File: config.mk
export PLATFORM = ihp-sg13g2
export DESIGN_NAME = matrix_result_writer_flat
export DESIGN_NICKNAME = d
export VERILOG_FILES = /design/src/rtl/matrix_result_writer_if.sv /design/src/rtl/matrix_result_writer.sv /design/src/flat_wrapper.sv
export SDC_FILE = /design/constraint.sdc
export NUM_CORES = 1
export LEC_CHECK = 0
export BUFFER_PORTS_ARGS = -buffer_cell sg13g2_buf_2
export CAP_MARGIN = 20
export CORE_ASPECT_RATIO = 1.75
export CORE_MARGIN = 25
export CORE_UTILIZATION = 45
export DETAILED_ROUTE_END_ITERATION = 8
export GPL_TIMING_DRIVEN = 0
export PLACE_DENSITY = 0.66
export SYNTH_ARGS = -nofsm -noshare
export SYNTH_HDL_FRONTEND = slang
export SYNTH_SLANG_ARGS = --single-unit
File: constraint.sdc
create_clock -name clk -period 3.4 [get_ports clk]
set_input_delay 0.34 -clock clk [delete_from_list [all_inputs] [get_ports clk]]
set_output_delay 0.34 -clock clk [all_outputs]
set_load 0.05 [all_outputs]
File: src/rtl/matrix_result_writer_if.sv
// matrix_result_writer_if: producer handshake, element stream and BRAM write port of the result writer
interface matrix_result_writer_if #(
  parameter int ADDR_WIDTH = 9,
  parameter int DATA_WIDTH = 32
);
  logic                  write_request;
  logic                  write_ready;
  logic [2:0]            matrix_id;
  logic [7:0]            actual_rows;
  logic [7:0]            actual_cols;
  logic [7:0]            matrix_name [0:7];
  logic [DATA_WIDTH-1:0] data_in;
  logic                  data_valid;
  logic                  writer_ready;
  logic                  write_done;
  logic                  write_err;
  logic                  mem_we;
  logic [ADDR_WIDTH-1:0] mem_addr;
  logic [DATA_WIDTH-1:0] mem_wdata;
  modport master (
    output write_request, matrix_id, actual_rows, actual_cols, matrix_name, data_in, data_valid,
    input  write_ready, writer_ready, write_done, write_err, mem_we, mem_addr, mem_wdata
  );
  modport slave (
    input  write_request, matrix_id, actual_rows, actual_cols, matrix_name, data_in, data_valid,
    output write_ready, writer_ready, write_done, write_err, mem_we, mem_addr, mem_wdata
  );
endinterface

File: src/rtl/matrix_result_writer.sv
// matrix_result_writer: writes metadata plus a row-major element stream into a BRAM slot; MATRIX_WRITER_ZERO_FILL_EN adds zero fill of the unused slot tail
`ifndef MATRIX_BLOCK_SIZE
`define MATRIX_BLOCK_SIZE 64
`endif
`ifndef MATRIX_ADDR_WIDTH
`define MATRIX_ADDR_WIDTH 9
`endif
`ifndef MATRIX_METADATA_WORDS
`define MATRIX_METADATA_WORDS 4
`endif
module matrix_result_writer #(
  parameter int BLOCK_SIZE = `MATRIX_BLOCK_SIZE,
  parameter int ADDR_WIDTH = `MATRIX_ADDR_WIDTH,
  parameter int DATA_WIDTH = 32,
  parameter int META_WORDS = `MATRIX_METADATA_WORDS
) (
  input logic clk,
  input logic rst_n,
  matrix_result_writer_if.slave bus
);
  localparam int CAP = BLOCK_SIZE - META_WORDS;
`ifdef MATRIX_WRITER_ZERO_FILL_EN
  typedef enum logic [2:0] {IDLE, WRITE_META, ACCEPT_DATA, ZERO_FILL, DONE} state_t;
`else
  typedef enum logic [2:0] {IDLE, WRITE_META, ACCEPT_DATA, DONE} state_t;
`endif
  state_t state, nxt;
  logic [15:0] cnt, total, off, req_total;
  logic [7:0] rows, cols;
  logic [7:0][7:0] name;
  logic [ADDR_WIDTH-1:0] base;
  logic [DATA_WIDTH-1:0] meta, wdata;
  logic req_err, accept, last_meta, last_beat, wr, zf;
  assign req_total = 16'(bus.actual_rows) * 16'(bus.actual_cols);
  assign req_err = 32'(bus.matrix_id) >= 32'd8 || 32'(req_total) > 32'(CAP);
  assign accept = state == ACCEPT_DATA && bus.data_valid;
  assign last_meta = cnt == 16'(META_WORDS - 1);
  assign last_beat = cnt == total - 16'd1;
`ifdef MATRIX_WRITER_ZERO_FILL_EN
  assign zf = state == ZERO_FILL;
`else
  assign zf = 1'b0;
`endif
  assign wr = state == WRITE_META || accept || zf;
  assign off = state == WRITE_META ? cnt : 16'(META_WORDS) + cnt;
  assign meta = cnt == 16'd0 ? DATA_WIDTH'({cols, rows}) :
                cnt == 16'd1 ? DATA_WIDTH'(name[3:0]) :
                cnt == 16'd2 ? DATA_WIDTH'(name[7:4]) : '0;
  assign wdata = state == WRITE_META ? meta : zf ? '0 : bus.data_in;
  assign bus.write_ready = state == IDLE;
  assign bus.writer_ready = state == ACCEPT_DATA;
  // state register
  always_ff @(posedge clk or negedge rst_n)
    if (!rst_n) state <= IDLE;
    else state <= nxt;
  // next-state: metadata, then data beats, then optional tail fill, then one DONE cycle
  always_comb begin
    nxt = state;
    case (state)
      IDLE:        nxt = !bus.write_request ? IDLE : req_err ? DONE : WRITE_META;
      WRITE_META:  nxt = !last_meta ? WRITE_META : total != 16'd0 ? ACCEPT_DATA : DONE;
      ACCEPT_DATA: nxt = !(accept && last_beat) ? ACCEPT_DATA :
`ifdef MATRIX_WRITER_ZERO_FILL_EN
                         32'(total) < 32'(CAP) ? ZERO_FILL :
`endif
                         DONE;
`ifdef MATRIX_WRITER_ZERO_FILL_EN
      ZERO_FILL:   nxt = cnt == 16'(CAP - 1) ? DONE : ZERO_FILL;
`endif
      DONE:        nxt = IDLE;
      default:     nxt = IDLE;
    endcase
  end
  // request latch, beat/word counter and registered BRAM port; cnt keeps counting past the last beat to address the tail fill
  always_ff @(posedge clk or negedge rst_n)
    if (!rst_n) begin
      cnt <= '0;
      total <= '0;
      rows <= '0;
      cols <= '0;
      name <= '0;
      base <= '0;
      bus.write_err <= 1'b0;
      bus.write_done <= 1'b0;
      bus.mem_we <= 1'b0;
      bus.mem_addr <= '0;
      bus.mem_wdata <= '0;
    end else begin
      cnt <= state == IDLE || state == DONE || (state == WRITE_META && last_meta) ? '0 : wr ? cnt + 16'd1 : cnt;
      bus.write_done <= state == DONE;
      bus.mem_we <= wr;
      if (wr) begin
        bus.mem_addr <= base + ADDR_WIDTH'(off);
        bus.mem_wdata <= wdata;
      end
      if (state == IDLE && bus.write_request) begin
        base <= ADDR_WIDTH'(32'(bus.matrix_id) * 32'(BLOCK_SIZE));
        rows <= bus.actual_rows;
        cols <= bus.actual_cols;
        total <= req_total;
        bus.write_err <= req_err;
        for (int i = 0; i < 8; i++) name[i] <= bus.matrix_name[i];
      end
    end
endmodule

File: src/flat_wrapper.sv
// flat-port wrapper written by rule: the top's interface ports become plain ports
module matrix_result_writer_flat 
#(
  parameter int BLOCK_SIZE = `MATRIX_BLOCK_SIZE,
  parameter int ADDR_WIDTH = `MATRIX_ADDR_WIDTH,
  parameter int DATA_WIDTH = 32,
  parameter int META_WORDS = `MATRIX_METADATA_WORDS
)
  (clk, rst_n, bus_write_request, bus_matrix_id, bus_actual_rows, bus_actual_cols, bus_matrix_name, bus_data_in, bus_data_valid, bus_write_ready, bus_writer_ready, bus_write_done, bus_write_err, bus_mem_we, bus_mem_addr, bus_mem_wdata);
  matrix_result_writer_if #(.ADDR_WIDTH(ADDR_WIDTH), .DATA_WIDTH(DATA_WIDTH)) bus_i ();
  input logic clk;
  input logic rst_n;
  input wire logic [$bits(bus_i.write_request)-1:0] bus_write_request;
  input wire logic [$bits(bus_i.matrix_id)-1:0] bus_matrix_id;
  input wire logic [$bits(bus_i.actual_rows)-1:0] bus_actual_rows;
  input wire logic [$bits(bus_i.actual_cols)-1:0] bus_actual_cols;
  input wire logic [$bits(bus_i.matrix_name)-1:0] bus_matrix_name;
  input wire logic [$bits(bus_i.data_in)-1:0] bus_data_in;
  input wire logic [$bits(bus_i.data_valid)-1:0] bus_data_valid;
  output wire logic [$bits(bus_i.write_ready)-1:0] bus_write_ready;
  output wire logic [$bits(bus_i.writer_ready)-1:0] bus_writer_ready;
  output wire logic [$bits(bus_i.write_done)-1:0] bus_write_done;
  output wire logic [$bits(bus_i.write_err)-1:0] bus_write_err;
  output wire logic [$bits(bus_i.mem_we)-1:0] bus_mem_we;
  output wire logic [$bits(bus_i.mem_addr)-1:0] bus_mem_addr;
  output wire logic [$bits(bus_i.mem_wdata)-1:0] bus_mem_wdata;
  assign bus_i.write_request = bus_write_request;
  assign bus_i.matrix_id = bus_matrix_id;
  assign bus_i.actual_rows = bus_actual_rows;
  assign bus_i.actual_cols = bus_actual_cols;
  assign bus_i.matrix_name = {>>{bus_matrix_name}};
  assign bus_i.data_in = bus_data_in;
  assign bus_i.data_valid = bus_data_valid;
  assign bus_write_ready = bus_i.write_ready;
  assign bus_writer_ready = bus_i.writer_ready;
  assign bus_write_done = bus_i.write_done;
  assign bus_write_err = bus_i.write_err;
  assign bus_mem_we = bus_i.mem_we;
  assign bus_mem_addr = bus_i.mem_addr;
  assign bus_mem_wdata = bus_i.mem_wdata;
  matrix_result_writer #(.BLOCK_SIZE(BLOCK_SIZE), .ADDR_WIDTH(ADDR_WIDTH), .DATA_WIDTH(DATA_WIDTH), .META_WORDS(META_WORDS)) u_core (.clk(clk), .rst_n(rst_n), .bus(bus_i));
endmodule
==> results.sh, run 1 <==
export IMPL_run_status="finished with violations"
export IMPL_cp_max_fo=8
export IMPL_die_height_um=320
export IMPL_synth_cells=1198
export IMPL_synth_comb_area_leader="simple AND/OR/NAND/NOR gates"
export IMPL_nets=1619
export IMPL_critPathCaptureType="register"
export IMPL_clk_latency_ns=0.38
export IMPL_cts_buffer_depth=3
export IMPL_cts_hold_buffers=0
export IMPL_synth_simple_area_share_pct=17.9
export IMPL_ys_top_cells_by_count="161 x dfrbpq_1, 129 x nand2_1, 103 x o21ai_1, 96 x mux2_1, 93 x buf_1"
export IMPL_timing_rr_start="u_core.total[1]"
export IMPL_seqPwrFrac_pct=44.6
export IMPL_worstSetupEndpoint="u_core.state[1]"
export IMPL_yosys_area_top_type_share_pct=41.9
export IMPL_reg2reg_to="u_core.state[0]"
export IMPL_crit_required_ns=3.65
export IMPL_routabilityCongestion=0.562
export IMPL_clock_sinks=161
export IMPL_p_comb_share_pct=32.7
export IMPL_synth_top_cells_by_area="dfrbpq_1 42%, mux2_1 9.3%, xnor2_1 6.2%"
export IMPL_viasPerCell=6.58
export IMPL_synth_compound_area_share_pct=15.6
export IMPL_setup_viol=0
export IMPL_setup_slack_ns=0.214
export IMPL_drive_gt1_share_pct=15.5
export IMPL_totalPowerFinal_mw=9.02
export IMPL_worstPathCellList="buf_2 -> buf_1 -> buf_1 -> buf_1 -> o21ai_1 -> a221oi_1 -> xnor2_1 -> xnor2_1 -> o21ai_1 -> a221oi_1 -> or2_1 -> a21oi_2 -> a221oi_1 -> nand4_1 -> buf_4 -> nand2_2 -> mux2_1 -> or4_1 -> a21oi_2 -> a21oi_2"
export IMPL_clk_pin_slew_ns=0.03
export IMPL_grt_max_degree=17
export IMPL_dr_pass1_iters=5
export IMPL_cp_slowest_cell="a221oi_1"
export IMPL_switchingPower_mw=2.69
export IMPL_area_growth_syn_to_layout_pct=19.2
export IMPL_grt_pass1_vias=9437
export IMPL_final_area_um2=22400
export IMPL_drv_fanout=1
export IMPL_antenna_left=0
export IMPL_wl_metal3_um=18700
export IMPL_r2r_slack_ns=0.99
export IMPL_yosys_area_top_type="dfrbpq_1"
export IMPL_p_clk_share_pct=22.7
export IMPL_stdcell_count=1499
export IMPL_grt_ovfl_total=0
export IMPL_slew_viol_final=0
export IMPL_p_leak_nw=1320
export IMPL_syn_area_per_cell_um2=15.7
export IMPL_place_area_um2=20900
export IMPL_routedWlPerCell_um=31.4
export IMPL_critPathKind="in -> reg"
export IMPL_fmax_mhz=314
export IMPL_hpwl_um=38000
export IMPL_synth_cell_area_um2=18800
export IMPL_wl_metal2_um=25600
export IMPL_critPathLaunch="bus_actual_rows[0]"
export IMPL_numCtsBuffers=49
export IMPL_relSlewSlack_pct=74.9
export IMPL_initial_core_util_pct=45.5
export IMPL_cts_max_level=5
export IMPL_tap_cells=0
export IMPL_fin_crit_ns=3.19
export IMPL_antenna_found_initial=0
export IMPL_vias=9867
export IMPL_cpPeakStageDelay_ns=0.29
export IMPL_yosysUniqueCellTypes=36
export IMPL_power_internal_mw=6.33
export IMPL_rsz0062_at_grt="false"
export IMPL_cap_violations=0
export IMPL_core_area_um2=41400
export IMPL_synth_ff_type="dfrbpq_1"
export IMPL_reg2reg_depth=15
export IMPL_cp_arrival_ns=3.43
export IMPL_yosys_warnings=1
export IMPL_grt_total_usage_pct=9.40
export IMPL_start_kind="input pin"
export IMPL_violations="fanout limit"
export IMPL_dp_cells=1442
export IMPL_cts_tree="built"
export IMPL_synth_mux_area_share_pct=9.26
export IMPL_wl_metal4_um=2710
export IMPL_synthesis_nets=1317
export IMPL_fillerInstances=2353
export IMPL_hold_viol_final=0
export IMPL_drt_iter0_drc=710
export IMPL_die_w_um=205
export IMPL_hp_class="in -> reg"
export IMPL_fin_skew_ns=0.00908
export IMPL_synth_xor_area_share_pct=9.57
export IMPL_n_antenna_cell=0
export IMPL_switching_share_pct=29.9
export IMPL_ioPinCount=165
export IMPL_irDropWorstVdd_mv=15.3
export IMPL_synth_seq_area_share_pct=41.9
export IMPL_min_period_over_period_pct=93.7
export IMPL_grt_pass1_wl_um=69500
export IMPL_wirelength_um=47100
export IMPL_power_density_nw_per_um2=402
export IMPL_die_area_um2=65500
export IMPL_yosys_register_bits=161
export IMPL_remaining_drc_errors=0
export IMPL_worst_pin_slew_ns=0.630
export IMPL_yosys_cell_count_top_type="dfrbpq_1"
export IMPL_pre_cts_ws_ns=-0.406
export IMPL_rows=71
export IMPL_numPortBuffers=150
export IMPL_cts_root_buf="buf_8"
export IMPL_postLayoutCoreUtil_pct=54.2
-- area by class of cell --
cell class	count	area (um^2)	area share, %
timing repair buffer	251	2110	9.39
sequential	161	7890	35.2
inverter	33	180	0.801
clock buffer	49	1500	6.71
clock inverter	1	5.44	0.0243
multi-input combinational	894	9840	43.9
buffer	110	902	4.02
-- cell families after synthesis --
family | after synthesis
simple gates | 391
xor+xnor | 124
flops | 161
compound gates | 283
mux | 96
buf+inv | 143
-- state kept, by name, indices dropped and copies added, names as in the netlist, 3 cells and up --
name                  flops
u_core.bus.mem_addr       9
u_core.total             16
u_core.rows               8
u_core.bus.mem_wdata     32
u_core.cols               8
u_core.base               3
u_core.cnt               16
u_core.name              64
-- layout by cell type, fill, tap and decap left out, drive strengths merged, types with 34 or more instances in the layout --
master and n:
a21oi 76, a22oi 46, and2 35, buf 410, dfrbpq 161, inv 34, mux2 96, nand2 132
nor2 70, o21ai 103, xnor2 80, xor2 44
-- power by group through the flow --
| stage | Combinational, mW | Clock, mW | Sequential, mW |
|---|---|---|---|
| CTS | 2.93 | 2.05 | 4.03 |
| global route | 3.19 | 2.14 | 4.09 |
| floorplan | 1.69 | 0 | 4.33 |
| finish | 2.95 | 2.05 | 4.03 |
| global placement | 2.75 | 0 | 4.03 |
| detailed placement | 2.90 | 0 | 4.05 |
-- critical path, delay by kind of cell --
kind / cells / cell delay (ns)
xor+xnor: 2 / 0.47
simple gates: 4 / 0.59
buf+inv: 5 / 0.68
compound gates: 8 / 1.18
mux: 1 / 0.16
-- metrics by stage --
step / TNS [ns] / hold WS [ns]
floorplan: 0 / 0.263
global placement: -0.464 / 0.271
detailed placement: -2.14 / 0.275
CTS: 0 / 0.111
global route: 0 / 0.108
finish: 0 / 0.157
-- timing repair --
item                       CTS  global route
pin swaps                    1             8
setup buffers                1             6
setup endpoints to repair    2             6
gates resized for setup      0             4
-- routing by layer --
metal   GRT usage, %  vias to the layer above  part of all wire (%)
Metal1             -                     4876                     -
Metal2          26.0                     4639                    54
Metal3          12.7                      350                    40
Metal4         0.415                        2                   5.8
Metal5             0                        -                 0.019
-- worst min path at each step --
stage | from | to | slack (ns) | depth (start not counted)
after floorplan | u_core.rows[5] | u_core.rows[5] | 0.26 | 2
after global placement | u_core.bus.mem_wdata[27] | u_core.bus.mem_wdata[27] | 0.27 | 2
after detailed placement | u_core.bus.mem_wdata[27] | u_core.bus.mem_wdata[27] | 0.27 | 2
after CTS | bus_matrix_name[0] | u_core.name[56] | 0.11 | 2
after global routing | bus_matrix_name[24] | u_core.name[32] | 0.11 | 2
final | bus_matrix_name[28] | u_core.name[36] | 0.16 | 2
Note: power is estimated with default switching activity, not from simulation.
==> run 2: changes to the inputs <==
- PLACE_DENSITY: 0.66 -> 0.77
==> run 2 against run 1 <==
The flow still finishes with violations (fanout limit); final cell count down 0.13%; first-iteration DRC count up 25%; sequential power about the same; register-to-register slack worse by 0.02 ns; critical path depth up 3; die area unchanged; via count down 0.11%.
==> results.sh, run 2 (same netlist as run 1, synthesis figures left out) <==
export IMPL_largest_register_ffs=64
export IMPL_cts_tree="built"
export IMPL_pre_cts_ws_ns=-0.322
export IMPL_rsz0062_at_grt="false"
export IMPL_run_status="finished with violations"
export IMPL_die_area_um2=65500
export IMPL_drive_gt1_share_pct=15.5
export IMPL_rows=71
export IMPL_largest_register="u_core.name"
export IMPL_clock_sinks=161
export IMPL_routedWlPerCell_um=31.0
export IMPL_crit_required_ns=3.65
export IMPL_n_antenna_cell=0
export IMPL_worst_pin_slew_ns=0.666
export IMPL_fin_skew_ns=0.0114
export IMPL_routabilityCongestion=0.558
export IMPL_fillerInstances=2270
export IMPL_fmax_mhz=315
export IMPL_p_clk_share_pct=22.6
export IMPL_slew_viol_final=0
export IMPL_hp_class="in -> reg"
export IMPL_cp_arrival_ns=3.42
export IMPL_setup_viol=0
export IMPL_cts_root_buf="buf_8"
export IMPL_drt_iter0_drc=887
export IMPL_drv_fanout=1
export IMPL_die_height_um=320
export IMPL_grt_pass1_wl_um=69400
export IMPL_cap_violations=0
export IMPL_min_period_over_period_pct=93.2
export IMPL_mostFrequentLayoutCells="188 x buf_1, 164 x buf_2, 161 x dfrbpq_1"
export IMPL_ioPinCount=165
export IMPL_initial_core_util_pct=45.5
export IMPL_remaining_drc_errors=0
export IMPL_dp_cells=1442
export IMPL_stdcell_count=1497
export IMPL_reg_top3="u_core.name (64), u_core.bus.mem_wdata (32)"
export IMPL_seqPwrFrac_pct=44.8
export IMPL_vias=9856
export IMPL_nets=1617
export IMPL_relSlewSlack_pct=73.5
export IMPL_area_growth_syn_to_layout_pct=19.1
export IMPL_p_comb_share_pct=32.6
export IMPL_clk_pin_slew_ns=0.03
export IMPL_power_density_nw_per_um2=402
export IMPL_antenna_found_initial=0
export IMPL_final_common_cell="buf_1"
export IMPL_tap_cells=0
export IMPL_hpwl_um=37500
export IMPL_wirelength_um=46300
export IMPL_cts_hold_buffers=0
export IMPL_cp_max_fo=8
export IMPL_grt_max_degree=17
export IMPL_critPathKind="in -> reg"
export IMPL_grt_total_usage_pct=9.30
export IMPL_clk_latency_ns=0.37
export IMPL_irDropWorstVdd_mv=8.81
export IMPL_switchingPower_mw=2.68
export IMPL_numCtsBuffers=49
export IMPL_cts_buffer_depth=3
export IMPL_viasPerCell=6.58
export IMPL_setup_slack_ns=0.230
export IMPL_fin_crit_ns=3.17
export IMPL_violations="fanout limit"
export IMPL_core_area_um2=41400
export IMPL_p_leak_nw=1330
export IMPL_hold_viol_final=0
export IMPL_totalPowerFinal_mw=9.01
export IMPL_numPortBuffers=150
export IMPL_grt_pass1_vias=9423
export IMPL_grt_ovfl_total=0
export IMPL_switching_share_pct=29.7
export IMPL_dr_pass1_iters=5
export IMPL_die_w_um=205
export IMPL_power_internal_mw=6.33
export IMPL_cts_max_level=5
export IMPL_antenna_left=0
export IMPL_critPathCaptureType="register"
export IMPL_start_kind="input pin"
[run 2: changes by cell type in the layout (fill, tap and decap cells not counted), sizes merged]
cell  delta
buf      -2
[run 2: stage by stage]
step	utilization [%]	setup TNS [ns]	hold WS, ns	instance area (um^2)
3_3_place_gp	48.8	-0.0542	0.271	20200
4_1_cts	54.1	0	0.126	22400
3_5_place_dp	50.4	-1.58	0.277	20900
6_report	54.2	0	0.161	22400
2_1_floorplan	-	0	0.263	18800
5_1_grt	54.2	0	0.120	22400
[run 2: per-layer routing]
layer   global-route usage, %  wire length [um]  up-vias
Metal5                      0                 2        -
Metal4                  0.683              3240        2
Metal3                   12.0             17700      401
Metal2                   26.1             25400     4569
Metal1                      -                 -     4884
[run 2: path summary, 6_finish.rpt]
| check | from | end | slack, ns | cells past startpoint |
|---|---|---|---|---|
| min in group asynchronous | rst_n | u_core.cnt[12] | 0.32 | 2 |
| max in group asynchronous | rst_n | u_core.name[38] | 2.30 | 5 |
| worst max register to register | u_core.cnt[2] | u_core.bus.mem_wdata[0] | 0.97 | 11 |
| worst min register to register | u_core.bus.mem_wdata[25] | u_core.bus.mem_wdata[25] | 0.28 | 2 |
| worst max-delay path | bus_actual_cols[2] | u_core.state[1] | 0.23 | 23 |
| worst min-delay path | bus_matrix_name[37] | u_core.name[29] | 0.16 | 2 |
[run 2: layout make-up]
class                   count  area [um^2]  area share (%)
repair buffers            249         2090            9.34
plain buffers             110          902            4.02
flip-flops and latches    161         7890            35.2
clock buffers              49         1500            6.71
multi-input cells         894         9840            43.9
clock inverters             1         5.44          0.0243
inverters                  33          180           0.802
[run 2: what timing repair did]
action | 4_1_cts | 5_1_grt
setup buffers | 0 | 5
gates resized for setup | 0 | 3
setup endpoints to repair | 0 | 6
[run 2: power groups by stage]
| stage | Combinational [mW] | Sequential [mW] | Clock, mW |
|---|---|---|---|
| after floorplan | 1.69 | 4.33 | 0 |
| after global placement | 2.72 | 4.04 | 0 |
| after detailed placement | 2.88 | 4.06 | 0 |
| after CTS | 2.92 | 4.04 | 2.04 |
| after global routing | 3.18 | 4.10 | 2.12 |
| final | 2.93 | 4.04 | 2.04 |
[run 2: critical path, cell delays in order]
cell      delay (ns)
buf_4           0.08
buf_2           0.10
buf_2           0.12
buf_2           0.11
buf_2           0.14
nand4_1         0.19
o21ai_1         0.13
nand3_1         0.14
a221oi_1        0.22
xor2_1          0.10
a21oi_1         0.12
a21oi_1         0.06
o21ai_1         0.17
a21o_2          0.18
a21oi_2         0.13
nor2_2          0.11
o21ai_1         0.08
a21o_1          0.13
a221oi_1        0.17
xnor2_1         0.13
or4_1           0.28
a21oi_2         0.10
a21oi_2         0.06
==> run 3: changes to the inputs <==
- CORE_ASPECT_RATIO: 1.75 -> 1.2
- GPL_TIMING_DRIVEN: 0 -> default
==> run 3 against run 2 <==
The run still ends with fanout limit unresolved; count of clock-buffer cells in the layout is the same; non-clock buffer count shrank 65; total power shrank 2.5%; register-to-register slack gained 0.10 ns; largest cell class unchanged.
==> results.sh, run 3 (same netlist as run 1, synthesis figures left out) <==
export IMPL_run_status="finished with violations"
export IMPL_violations="fanout limit"
export IMPL_postCtsSetupBuffers=0
export IMPL_grt_ovfl_total=0
export IMPL_fin_skew_ns=0.00730
export IMPL_drt_iter0_drc=569
export IMPL_numCtsBuffers=49
export IMPL_critPathKind="in -> reg"
export IMPL_rows=58
export IMPL_n_antenna_cell=0
export IMPL_die_height_um=274
export IMPL_clk_pin_slew_ns=0.02
export IMPL_fin_setup_tns_ns=0
export IMPL_cp_arrival_ns=3.19
export IMPL_mostFrequentLayoutCells="166 x buf_2, 161 x dfrbpq_1, 129 x nand2_1"
export IMPL_cap_violations=0
export IMPL_wirelength_um=39400
export IMPL_viasPerCell=6.34
export IMPL_ioPinCount=165
export IMPL_worst_pin_slew_ns=0.545
export IMPL_grt_pass1_vias=8973
export IMPL_routedWlPerCell_um=27.5
export IMPL_multi_input_area_um2=9840
export IMPL_worstPathCellList="buf_2 -> buf_1 -> buf_1 -> nand2_1 -> xnor2_1 -> xnor2_1 -> xnor2_1 -> or3_1 -> a21oi_1 -> a21o_2 -> a21oi_2 -> a221oi_1 -> nand4_1 -> nand2_2 -> mux2_1 -> or4_1 -> a21oi_2 -> a21oi_2"
export IMPL_postLayoutCoreUtil_pct=53.7
export IMPL_grt_total_usage_pct=7.95
export IMPL_core_area_um2=40700
export IMPL_fin_crit_ns=2.95
export IMPL_irDropWorstVdd_mv=5.17
export IMPL_slew_viol_final=0
export IMPL_cpPeakStageDelay_ns=0.31
export IMPL_cp_num_buf_inv=3
export IMPL_pre_cts_ws_ns=0.0643
export IMPL_power_density_nw_per_um2=402
export IMPL_cts_tree="built"
export IMPL_routabilityCongestion=0.603
export IMPL_grt_max_degree=17
export IMPL_area_growth_syn_to_layout_pct=16.2
export IMPL_die_area_um2=64800
export IMPL_antenna_left=0
export IMPL_nets=1552
export IMPL_cts_buffer_depth=3
export IMPL_p_leak_nw=1330
export IMPL_cp_top_family="simple AND/OR/NAND/NOR gates"
export IMPL_rsz0062_at_grt="false"
export IMPL_relSlewSlack_pct=78.3
export IMPL_cp_slowest_cell="nand4_1"
export IMPL_numPortBuffers=164
export IMPL_ff_latch_area_um2=7890
export IMPL_totalPowerFinal_mw=8.78
export IMPL_clk_latency_ns=0.37
export IMPL_die_w_um=237
export IMPL_cts_max_level=5
export IMPL_cts_root_buf="buf_8"
export IMPL_grt_pass1_wl_um=61200
export IMPL_fmax_mhz=338
export IMPL_cts_resized_gates=0
export IMPL_setup_viol=0
export IMPL_reg_top3="u_core.name (64), u_core.bus.mem_wdata (32)"
export IMPL_cts_hold_buffers=0
export IMPL_hold_viol_final=0
export IMPL_vias=9085
export IMPL_clock_sinks=161
export IMPL_fin_hold_ws_ns=0.169
export IMPL_initial_core_util_pct=46.2
export IMPL_remaining_drc_errors=0
export IMPL_hp_class="in -> reg"
export IMPL_drv_fanout=1
export IMPL_drive_gt1_share_pct=15.9
export IMPL_dr_pass1_iters=5
export IMPL_antenna_found_initial=0
export IMPL_min_period_over_period_pct=86.9
export IMPL_start_kind="input pin"
export IMPL_hpwl_um=31800
export IMPL_critPathCaptureType="register"
export IMPL_setup_slack_ns=0.445
export IMPL_tap_cells=0
export IMPL_fillerInstances=2230
export IMPL_final_common_cell="buf_2"
export IMPL_cp_max_fo=8
export IMPL_largest_register_ffs=64
export IMPL_largest_register="u_core.name"
export IMPL_crit_required_ns=3.64
run 3: stage by stage:
stage / instance area (um^2) / instances
detailed placement: 20300 / 1382
global placement: 20300 / 1382
CTS: 21900 / 1432
floorplan: 18800 / 1198
finish: 21900 / 1432
global route: 21900 / 1432
run 3: layout make-up:
class / count / share of cell area [%]
clock buffers: 49 / 6.88
clock inverters: 1 / 0.0249
inverters: 33 / 0.822
multi-input cells: 894 / 45.0
flip-flops and latches: 161 / 36.1
repair buffers: 294 / 11.1
run 3: final timing paths:
kind / start / to / slack, ns / depth (start not counted)
min in group asynchronous: rst_n / u_core.bus.mem_wdata[6] / 0.19 / 1
min reg2reg: u_core.bus.mem_wdata[28] / u_core.bus.mem_wdata[28] / 0.28 / 2
max reg2reg: u_core.total[1] / u_core.state[0] / 1.07 / 14
min: bus_matrix_name[38] / u_core.name[30] / 0.17 / 2
max in group asynchronous: rst_n / u_core.bus.mem_addr[6] / 2.22 / 5
max: bus_actual_cols[3] / u_core.state[1] / 0.45 / 18
run 3: layer usage:
layer / vias up / GRT usage (%) / wire [um]
Metal5: - / 0 / 2
Metal4: 2 / 0.0264 / 1180
Metal3: 214 / 12.6 / 17900
Metal2: 4124 / 19.8 / 20300
Metal1: 4745 / - / -
run 3: power breakdown:
| group | internal, mW | switching [mW] | total [mW] |
|---|---|---|---|
| combinational | 1.15 | 1.57 | 2.71 |
| sequential | 3.73 | 0.332 | 4.06 |
| clock | 1.39 | 0.617 | 2.01 |
| total | 6.27 | 2.51 | 8.78 |
run 3: worst reg2reg max path, stage delays in order, from the launching register on:
cell      delay, ns
dfrbpq_1       0.21
nor3_1         0.18
nor2b_1        0.16
nand2b_1       0.12
nor3_1         0.19
nand2b_1       0.15
nor3_1         0.16
nand2b_1       0.16
nor3_1         0.14
nor2b_1        0.22
xor2_1         0.16
a21oi_1        0.08
mux2_1         0.12
or2_1          0.12
nand3_1        0.05
